<file path="config.mk">
export PLATFORM = asap7
export DESIGN_NAME = wb_io_ctrl
export DESIGN_NICKNAME = d
export VERILOG_FILES = /design/src/rtl/wb_io_ctrl.sv
export SDC_FILE = /design/constraint.sdc
export NUM_CORES = 1
export LEC_CHECK = 0
export ABC_AREA = 0
export BUFFER_PORTS_ARGS = -buffer_cell BUFx2_ASAP7_75t_R
export CAP_MARGIN = 20
export CORE_MARGIN = 2.5
export CORE_UTILIZATION = 44
export CORNER = TC
export CTS_BUF_LIST = BUFx8_ASAP7_75t_R
export CTS_CLUSTER_DIAMETER = 10
export CTS_CLUSTER_SIZE = 25
export DETAILED_ROUTE_END_ITERATION = 8
export HOLD_SLACK_MARGIN = 5.0
export PLACE_DENSITY = 0.88
export SLEW_MARGIN = 10
export SYNTH_ARGS = -nofsm -noshare
export SYNTH_HDL_FRONTEND = slang
export SYNTH_SLANG_ARGS = --single-unit
</file>
<file path="constraint.sdc">
# times in ps, capacitances in fF
create_clock -name CLK_I -period 296 [get_ports CLK_I]
set_input_delay 0 -clock CLK_I [delete_from_list [all_inputs] [get_ports CLK_I]]
set_output_delay 0 -clock CLK_I [all_outputs]
set_load 1 [all_outputs]
</file>
<file path="src/rtl/wb_io_ctrl.sv">
// Wishbone I/O interconnect: one-hot slave select, STB/ACK/data routing,
// one-cycle idle gap after each access, and timeout termination with a sticky fault record.
module wb_io_ctrl #(
  parameter int unsigned NSLV   = 4,
  parameter int unsigned TMO    = 15,
  parameter logic [31:0] TMODAT = 32'hFFFF_FFFF
) (
  input  logic                 CLK_I,
  input  logic                 RST_I,
  input  logic                 STB_I,
  input  logic                 WE_I,
  input  logic [NSLV-1:0]      ADR_I,
  output logic                 ACK_O,
  output logic [31:0]          DAT_O,
  output logic [NSLV-1:0]      s_STB_O,
  input  logic [NSLV-1:0]      s_ACK_I,
  input  logic [32*NSLV-1:0]   s_DAT_I,
  input  logic                 err_clr,
  output logic                 err,
  output logic [NSLV-1:0]      err_slv,
  output logic                 busy
);

  localparam int unsigned CW = 8;
  localparam int unsigned DW = 32;

  typedef enum logic [1:0] {
    S_IDLE = 2'd0,
    S_WAIT = 2'd1,
    S_TOUT = 2'd2,
    S_GAP  = 2'd3
  } state_t;

  state_t          state_q, state_d;
  logic [CW-1:0]   cnt_q, cnt_d;
  logic            err_q, err_d;
  logic [NSLV-1:0] err_slv_q, err_slv_d;

  logic [NSLV-1:0] grant_c;
  logic            nosel_c;
  logic            sel_ack_c;
  logic [DW-1:0]   sel_dat_c;
  logic            ack_c;
  logic [NSLV-1:0] stb_c;
  logic [DW-1:0]   dat_c;

  // Write enable only passes to the slaves outside this block.
  logic unused_we;
  assign unused_we = WE_I;

  // Lowest-index set address bit wins the grant.
  always_comb begin
    logic found;
    grant_c = '0;
    found   = 1'b0;
    for (int k = 0; k < int'(NSLV); k++) begin
      if (ADR_I[k] && !found) begin
        grant_c[k] = 1'b1;
        found      = 1'b1;
      end
    end
  end

  assign nosel_c   = (ADR_I == '0);
  assign sel_ack_c = |(s_ACK_I & grant_c);

  // Read data of the granted slave (grant is one-hot or zero).
  always_comb begin
    sel_dat_c = '0;
    for (int k = 0; k < int'(NSLV); k++) begin
      if (grant_c[k]) sel_dat_c = sel_dat_c | s_DAT_I[DW*k +: DW];
    end
  end

  // Next-state, counter, error record and routed outputs.
  always_comb begin
    state_d   = state_q;
    cnt_d     = cnt_q;
    err_d     = err_q;
    err_slv_d = err_slv_q;
    ack_c     = 1'b0;
    stb_c     = '0;
    dat_c     = '0;

    case (state_q)
      S_IDLE: begin
        stb_c = STB_I ? grant_c : '0;
        ack_c = STB_I & (nosel_c | sel_ack_c);
        dat_c = sel_dat_c;
        if (STB_I) begin
          if (ack_c) begin
            state_d = S_GAP;
            cnt_d   = '0;
          end else begin
            state_d = S_WAIT;
            cnt_d   = CW'(1);
          end
        end
      end
      S_WAIT: begin
        stb_c = STB_I ? grant_c : '0;
        ack_c = STB_I & (nosel_c | sel_ack_c);
        dat_c = sel_dat_c;
        if (!STB_I) begin
          state_d = S_IDLE;
          cnt_d   = '0;
        end else if (ack_c) begin
          state_d = S_GAP;
          cnt_d   = '0;
        end else if (cnt_q == CW'(TMO - 1)) begin
          state_d = S_TOUT;
        end else if (cnt_q != '1) begin
          cnt_d = cnt_q + CW'(1);
        end
      end
      S_TOUT: begin
        ack_c   = 1'b1;
        dat_c   = TMODAT;
        state_d = S_GAP;
        cnt_d   = '0;
      end
      S_GAP: begin
        state_d = S_IDLE;
      end
      default: begin
        state_d = S_IDLE;
        cnt_d   = '0;
      end
    endcase

    // A timeout sets the record and wins over a simultaneous clear.
    if (state_q == S_TOUT) begin
      err_d = 1'b1;
      if (!err_q || err_clr) err_slv_d = grant_c;
    end else if (err_clr) begin
      err_d     = 1'b0;
      err_slv_d = '0;
    end
  end

  // State, counter and error registers with synchronous active-low reset.
  always_ff @(posedge CLK_I) begin
    if (!RST_I) begin
      state_q   <= S_IDLE;
      cnt_q     <= '0;
      err_q     <= 1'b0;
      err_slv_q <= '0;
    end else begin
      state_q   <= state_d;
      cnt_q     <= cnt_d;
      err_q     <= err_d;
      err_slv_q <= err_slv_d;
    end
  end

  assign ACK_O   = RST_I & ack_c;
  assign s_STB_O = {NSLV{RST_I}} & stb_c;
  assign DAT_O   = dat_c;
  assign busy    = (state_q == S_WAIT) || (state_q == S_TOUT);
  assign err     = err_q;
  assign err_slv = err_slv_q;

endmodule

</file>
### Yosys cells after proc, flatten, opt, wreduce, memory -nomap -nowiden

Cells that the tools add are included.

| operators by class | value |
|---|---|
| add/subtract/negate cells | 1 |
| equal/unequal tests | 10 |
| mux-type cells | 32 |
| bitwise gates (word level) | 8 |
| reduce and logical (&&, ||, !) cells | 18 |

Operators by type and width:

| cell | number |
|---|---|
| 2-to-1 mux 32 bit | 4 |
| OR 32 bit | 3 |
| case mux 32 bit (2 select lines) | 1 |
| 2-to-1 mux 8 bit | 5 |
| case mux 8 bit (3 select lines) | 1 |
| 2-to-1 mux 4 bit | 5 |
| inequality test 4 bit, second input constant | 3 |
| 2-to-1 mux 2 bit | 5 |
| 2-to-1 mux 1 bit | 9 |
| adder 8 x 1 -> 8 bit, second input constant | 1 |
| AND 4 bit | 2 |
| equality test 8 x 4 -> 1 bit, second input constant | 1 |
| inequality test 8 bit, second input constant | 1 |
| case mux 2 bit (4 select lines) | 1 |
| equality test 2 bit, second input constant | 2 |
| zero test 1 bit | 4 |
| zero test 4 bit | 1 |
| AND reduction 2 bit | 2 |
| AND reduction 4 bit | 1 |
| OR reduction 4 bit | 1 |
| logical AND 1 bit | 3 |
| nonzero test 3 bit | 1 |
| AND 1 bit | 2 |
| equality test 2 x 1 -> 1 bit, second input constant | 1 |
| other kinds (8) | 9 |

| word-level totals | value |
|---|---|
| register bits after elaboration | 15 |
| logic and storage cells | 73 |

### Logic depth before layout (Yosys ltp)

Gate-level depths: netlist of the first run.

| logic depth | value |
|---|---|
| depth in word-level cells | 17 |
| depth in mapped cells | 7 |
| gate-level depth less buffers | 5 |

### Least setup slack after synthesis of the first run

Ideal clock, no wire load.

| path | value |
|---|---|
| kind | flip-flop to flip-flop |
| start point | register cnt_q[0] |
| end point | register cnt_q[4] |
| arrival time | 246.5 ps |
| required time | 275.7 ps |
| slack | 29.2 ps |
| cell stages (with the launch flop) | 7 |
| buffers on the path | 1 |
| period minus slack after synthesis | 266.8 ps |
| path through | DFFHQNx1 -> BUFx6f -> OR5x2 -> NOR2x1 -> OR4x2 -> OA211x2 -> OA222x2 |

| between the ends | value |
|---|---|
| cells in the longest elaborated chain, start to end | 6 |
| elaborated cells between the ends (all ways) | 11 |
| classes of those cells | 1 x add/sub; 4 x eq/ne; 5 x mux; 1 x reduce/logical |

RTL lines:

| element | line | RTL |
|---|---|---|
| start: declaration | 35 | `logic [CW-1:0] cnt_q, cnt_d;` |
| start signal: assignment | 150 | `cnt_q <= cnt_d;` |
| adder 8 x 1 -> 8 bit | 113 | `cnt_d = cnt_q + CW'(1);` |
| 2-to-1 mux 8 bit | 112 | `end else if (cnt_q != '1) begin` |
| 2-to-1 mux 8 bit | 110 | `end else if (cnt_q == CW'(TMO - 1)) begin` |
| 2-to-1 mux 8 bit | 107 | `end else if (ack_c) begin` |
| 2-to-1 mux 8 bit | 104 | `if (!STB_I) begin` |
| case mux 8 bit (3 select lines) | 85 | `case (state_q)` |

Several ways; a longest one is shown, not always the timed one. The select of a mux whose other input is x is not followed.
A chain may end at the register's enable or synchronous reset.

### Worst setup path after layout of the first run

| path | value |
|---|---|
| start point | register state_q[0] |
| end point | register cnt_q[4] |

| between the ends | value |
|---|---|
| cells in the longest elaborated chain, start to end | 3 |
| elaborated cells between the ends (all ways) | 9 |
| classes of those cells | 5 x eq/ne; 1 x mux; 3 x reduce/logical |

RTL lines:

| element | line | RTL |
|---|---|---|
| start: declaration | 34 | `state_t state_q, state_d;` |
| start signal: assignment | 149 | `state_q <= state_d;` |
| equality test 2 x 1 -> 1 bit, or another cell as far along | 85 |  |
| inequality test 4 bit (no line), or another cell as far along | - |  |
| AND reduction 4 bit (no line) | - |  |

Several ways; a longest one is shown, not always the timed one.

==> flow_summary_export.csv, run 1 <==
group,metric,value,unit
synthesis,avgSynthCellArea,0.110,um^2
floorplan,initial_utilization,0.470,
synthesis,most_frequent_cells_after_synthesis,"OA21x2, AO21x1, AO221x1, BUFx2, INVx1",
global_route,grt_pass1_wl,1930,um
detailed_routing,m2Wirelength,335,um
floorplan,die_y_extent,13.6,um
floorplan,coreArea,68.7,um^2
power_and_ir_drop,switching_power_share_of_the_total,0.320,
place,place.detailed.hpwl,1190,um
critical_path,critical_path.reg2reg.startpoint,"state_q[0]",
clock_tree,post_cts.resized_instances,0,
synthesis,yosysWarnings,1,
clock_tree,h-tree-depth,1,
power_and_ir_drop,power_frac_comb,0.590,
critical_path,timing.critical_path.to_type,"flip-flop",
synthesis,yosys-top-cells-area,"OA21x2, AO221x1, DFFHQNx1",
synthesis,postSynthRegisterBits,15,
detailed_routing,m3_length,511,um
cells_and_area,areaGrowthSynthToFinish,44.7,%
cells_and_area,final_core_util,0.681,
synthesis,post_synth_inst_count,293,
synthesis,syn-num-nets,434,
cells_and_area,finalNetCount,605,
floorplan,horizontal_extent_of_the_die,13.6,um
clock_tree,clockBufferDepth,2,
clock_tree,clock_latency,44,ps
critical_path,crit_type,"flip-flop to flip-flop",
critical_path,cp_data_arrival_time,314,ps
floorplan,placement_rows,30,
detailed_routing,route.vias.total,3817,
power_and_ir_drop,power.total,0.000298,W
global_route,global_route_usage_sum,0.0844,
synthesis,synth.largest_area_cell,"OA21x2",
place,gp_congestion,0.625,
cells_and_area,antennaDiodeCount,0,
synthesis,yosys.area.top_type_share,0.240,
synthesis,synth-main-ff-cell,"DFFHQNx1",
power_and_ir_drop,power_switching,0.0000952,W
sta,fmax,3.55,GHz
global_route,first_global_vias,3552,
cells_and_area,final_layout_size_suffix_gt1_frac,0.652,
power_and_ir_drop,cellPowerDensity,6370,mW/mm^2
detailed_routing,drt_wl_total,1380,um
critical_path,cp-start-kind,"flip-flop",
detailed_routing,drtPass1Iterations,4,
detailed_routing,wl_m4,355,um
sta,post-route-min-period,281,ps
detailed_routing,viasPerCell,7.30,
sta,clock-skew-final,1.78,ps
job,cap_violations,0,
synthesis,asyncSetResetFlopFracSynth,0,
sta,total_negative_setup_slacks,0,ps
sta,slew_headroom,0.635,
critical_path,endpoint,"cnt_q[4]",
detailed_routing,first_iter_violations,137,
sta,tightestPinTransition,117,ps
critical_path,rr_endpoint,"cnt_q[4]",
detailed_routing,drc_errors,0,
sta,post-route-period-util,0.951,
critical_path,critical_path_peak_fanout,11,
power_and_ir_drop,clkPwrFrac,0.187,
power_and_ir_drop,seq_power_share,0.223,
clock_tree,tritoncts,"done",
detailed_routing,detail_route.wl_per_cell,2.63,um
cells_and_area,fillerInstances,386,
power_and_ir_drop,irDropWorstVdd,0.00187,V
sta,finalSetupViolCount,0,
clock_tree,clockRootBuffer,"BUFx8",
global_route,grt_start_max_net_pins,35,
power_and_ir_drop,cell_internal_pwr,0.000203,W
sta,maxSlewViolCount,0,
place,portBuffers,182,
power_and_ir_drop,leakage,40.8,nW
critical_path,regToRegSetupSlack,15,ps
detailed_routing,number_of_routed_nets_with_antenna_violations,0,
synthesis,syn_area,32.3,um^2
global_route,global_route.overflow_total,0,
sta,hold_violations,0,
synthesis,synthMostInstantiatedCell,"OA21x2",
synthesis,yosysSeqAreaShare,0.135,
cells_and_area,area_of_the_multi_input_gates,24.4,um^2
floorplan,design.die.area,184,um^2
clock_tree,cts_num_sinks,15,
clock_tree,cts.clk_slew.worst_paths,13,ps
floorplan,io_pins,184,
sta,rsz0062_at_grt,"false",
clock_tree,numCtsBuffers,3,
critical_path,timing.critical_path.from,"state_q[0]",
outcome,run_status,"finished, final reports clean",
cells_and_area,register_area,4.37,um^2
synthesis,yosysUniqueCellTypes,34,
critical_path,worst_ep_required,328,ps
min_path,min_path_type,"input pin to flip-flop",
critical_path,r2r.worst_path.cells,4,
what timing repair did:
action	in CTS	in global routing
setup buffers	0	0
hold buffers	3	0
endpoints found under the hold margin	7	0
flip-flops by register name, indices dropped and copies added, names as in the netlist:
signal,flops
err,1
cnt_q,8
state_q,2
err_slv,4
through the flow:
stage	setup slack [ps]	hold WS, ps	cells	area [um^2]
after floorplan	29.2	13.9	293	32.3
after global placement	18.5	41.3	516	46.0
after detailed placement	13.4	42.9	516	46.0
after CTS	18.7	8.23	523	46.8
after global routing	6.10	10.9	523	46.8
final	14.6	8.08	523	46.8
worst max-delay path, stage by stage (launching register included):
cell      delay, ps
DFFHQNx1         75
OR3x1            44
AOI211x1         60
OA211x2          54
OA222x2          35
metal layers:
| metal | GRT usage | part of all wire |
|---|---|---|
| M2 | 0.126 | 0.24 |
| M6 | 0 | 0 |
| M7 | 0 | 0 |
| M4 | 0.104 | 0.26 |
| M5 | 0.0574 | 0.13 |
| M3 | 0.139 | 0.37 |
cell families (layout without fill, tap and decap cells):
kind of cell | Yosys count | after routing | synth area share
AOI/OAI and AO/OA | 164 | 164 | 0.577
DFF | 15 | 15 | 0.135
and+or+nand+nor | 58 | 58 | 0.173
buffers and inverters | 55 | 225 | 0.110
xor gates and xnor gates | 1 | 1 | 0.00496
worst min path at each step:
stage | from | end | slack, ps | depth (start not counted)
after global placement | err_clr | err_slv[3] | 41 | 3
after global routing | ADR_I[1] | err_slv[1] | 11 | 3
final | ADR_I[1] | err_slv[1] | 8 | 3
after detailed placement | err_clr | err_slv[0] | 43 | 3
after CTS | ADR_I[1] | err_slv[1] | 8 | 3
after floorplan | STB_I | s_STB_O[3] | 14 | 1
power groups by stage:
stage | registers (W) | logic, W | clock network, W
floorplan | 0.0000667 | 0.000113 | 0
finish | 0.0000664 | 0.000176 | 0.0000557
detailed placement | 0.0000681 | 0.000175 | 0
CTS | 0.0000664 | 0.000176 | 0.0000555
global placement | 0.0000680 | 0.000173 | 0
global route | 0.0000665 | 0.000184 | 0.0000572
final cells by class:
type	count	share of cell area
Clock buffer	3	0.0112
Clock inverter	1	0.000935
Inverter	22	0.0206
Multi-Input combinational cell	223	0.522
Sequential cell	15	0.0935
Tap cell	60	0.0374
Timing Repair Buffer	199	0.315
cell usage in the layout, fill, tap and decap left out, types with 2 or more instances in the layout:
master / count
BUFx3: 14
OR4x2: 2
AND4x1: 5
OA21x2: 76
AOI221x1: 2
DFFHQNx1: 15
AND5x1: 3
OA211x2: 3
NOR3x1: 2
AND3x1: 7
NAND2x1: 8
BUFx2: 185
OR3x1: 9
INVx1: 23
OA222x2: 2
AO21x1: 37
OAI21x1: 2
AO221x1: 32
NOR2x1: 6
OR2x2: 5
BUFx8: 3
AOI21x1: 3
AOI211x1: 4
AND2x2: 6
Power figures use the tool's default switching activity.
==> inputs of run 2 (changes only) <==
- MAX_ROUTING_LAYER: unset -> M5
- RECOVER_POWER: unset -> 50
==> run 2 against run 1 <==
Setup slack worse by 0.90 ps. Via count up 0.10%. Non-clock buffer count unchanged. Critical path depth unchanged. Count of clock-buffer cells in the layout stayed put. Die area did not move. Hold slack improved by 0.34 ps. Flip-flop and latch count unchanged. Maximum frequency decreased by 0.32%. Utilization hardly changed. Clock skew decreased by 0.56 ps. Largest power group unchanged.
==> flow_summary_export.csv, run 2 (synthesis gave the netlist of run 1 again) <==
group,metric,value,unit
sta,maxSlewViolCount,0,
cells_and_area,final_core_util,0.680,
power_and_ir_drop,cellPowerDensity,6390,mW/mm^2
critical_path,worst-path-stages,4,
floorplan,design.die.area,184,um^2
critical_path,cp-start-kind,"flip-flop",
critical_path,r2r.worst_path.cells,4,
place,portBuffers,182,
sta,tightestPinTransition,119,ps
detailed_routing,detail_route.wl_per_cell,2.65,um
critical_path,critical_path_peak_fanout,11,
cells_and_area,final_common_cell,"BUFx2",
floorplan,horizontal_extent_of_the_die,13.6,um
job,cap_violations,0,
critical_path,crit_type,"flip-flop to flip-flop",
sta,clock-skew-final,1.23,ps
critical_path,critical_path.n_buffers_inverters,0,
power_and_ir_drop,leakage,40.7,nW
cells_and_area,areaGrowthSynthToFinish,44.6,%
clock_tree,h-tree-depth,1,
floorplan,coreArea,68.7,um^2
cells_and_area,layout.cells.most_common_list,"BUFx2, OA21x2, AO21x1, AO221x1, INVx1",
detailed_routing,viasPerCell,7.31,
clock_tree,post-cts-setup-buffer-count,0,
cells_and_area,finalNetCount,605,
floorplan,die_y_extent,13.6,um
sta,slew_headroom,0.630,
global_route,global_route.overflow_total,0,
sta,rsz0062_at_grt,"false",
place,gp_congestion,0.694,
clock_tree,tritoncts,"done",
detailed_routing,drt_wl_total,1390,um
detailed_routing,number_of_routed_nets_with_antenna_violations,0,
cells_and_area,number_of_flip_flops_in_the_largest_register,8,
global_route,grt_start_max_net_pins,35,
outcome,run_status,"finished, final reports clean",
sta,post-route-min-period,282,ps
clock_tree,cts.clk_slew.worst_paths,13,ps
critical_path,critical_path.reg2reg.startpoint,"state_q[0]",
clock_tree,clockRootBuffer,"BUFx8",
detailed_routing,drc_errors,0,
cells_and_area,antennaDiodeCount,0,
clock_tree,clock_latency,44,ps
sta,hold_violations,0,
place,place.detailed.hpwl,1200,um
critical_path,worst_ep_required,329,ps
clock_tree,post_cts.resized_instances,0,
global_route,grt_pass1_wl,1960,um
clock_tree,cts_num_sinks,15,
global_route,global_route_usage_sum,0.112,
sta,finalSetupViolCount,0,
critical_path,regToRegSetupSlack,14,ps
critical_path,timing.critical_path.to_type,"flip-flop",
critical_path,cp_data_arrival_time,315,ps
detailed_routing,route.vias.total,3821,
min_path,min_path_type,"input pin to flip-flop",
cells_and_area,max_flop_register,"cnt_q",
critical_path,critical_path.top_delay_family,"compound AO/OA/AOI/OAI gates",
floorplan,initial_utilization,0.470,
clock_tree,numCtsBuffers,3,
sta,fmax,3.54,GHz
critical_path,rr_endpoint,"cnt_q[5]",
cells_and_area,final_layout_size_suffix_gt1_frac,0.652,
sta,total_negative_setup_slacks,0,ps
clock_tree,clockBufferDepth,2,
power_and_ir_drop,irDropWorstVdd,0.00190,V
floorplan,io_pins,184,
floorplan,placement_rows,30,
sta,final_ws_setup,13.7,ps
critical_path,cells_along_the_critical_path,"OR3x1 > AOI211x1 > OA211x2 > OA222x2",
sta,post-route-period-util,0.954,
global_route,first_global_vias,3567,
critical_path,crit_slowest_cell,"DFFHQNx1",
place,dpl_worst_slack,13.6,ps
detailed_routing,drtPass1Iterations,4,
critical_path,timing.critical_path.from,"state_q[0]",
critical_path,slowest_delay,75,ps
power_and_ir_drop,power.total,0.000298,W
critical_path,endpoint,"cnt_q[5]",
detailed_routing,first_iter_violations,133,
[run 2: report_power, final]
group	total [W]	switching [W]	internal, W
registers	0.0000664	0.00000255	0.0000639
logic	0.000176	0.0000721	0.000103
clock network	0.0000563	0.0000213	0.0000350
total	0.000298	0.0000960	0.000202
[run 2: what timing repair did]
item / in CTS / in global routing
hold buffers: 3 / 0
hold endpoints to repair: 7 / 0
endpoints found under the setup margin: 0 / 0
[run 2: worst min-delay path: stages]
cell,delay (ps)
BUFx2,23
AND3x1,19
OA21x2,22
[run 2: cell type report]
cell class	instances	area, um^2
inverters	22	0.962
repair buffers	199	14.7
flip-flops and latches	15	4.37
clock inverters	1	0.0437
clock buffers	3	0.525
well taps	60	1.75
fillers	389	21.9
multi-input cells	223	24.4
[run 2: how the worst min path moves through the flow]
stage | start | end | slack [ps] | cells after the start
after floorplan | STB_I | s_STB_O[3] | 14 | 1
after detailed placement | err_clr | err_slv[0] | 42 | 3
after global placement | err_clr | err_slv[3] | 41 | 3
final | ADR_I[1] | err_slv[1] | 8 | 3
after CTS | ADR_I[1] | err_slv[1] | 8 | 3
after global routing | ADR_I[1] | err_slv[1] | 10 | 3
[run 2: per-layer routing]
metal  global-route usage  up-vias  wire length, um
M7                      -        -                0
M6                      -        0                0
M5                 0.0528        0              155
M4                 0.0971      100              335
M3                  0.147      391              543
M2                  0.134     1867              352
M1                      -     1463                -
[run 2: through the flow]
step / instances / instance area (um^2) / hold WS, ps
floorplan: 293 / 32.3 / 13.9
global placement: 516 / 46.0 / 41.3
detailed placement: 516 / 46.0 / 42.0
CTS: 523 / 46.8 / 8.10
global route: 523 / 46.7 / 9.64
finish: 523 / 46.7 / 8.42
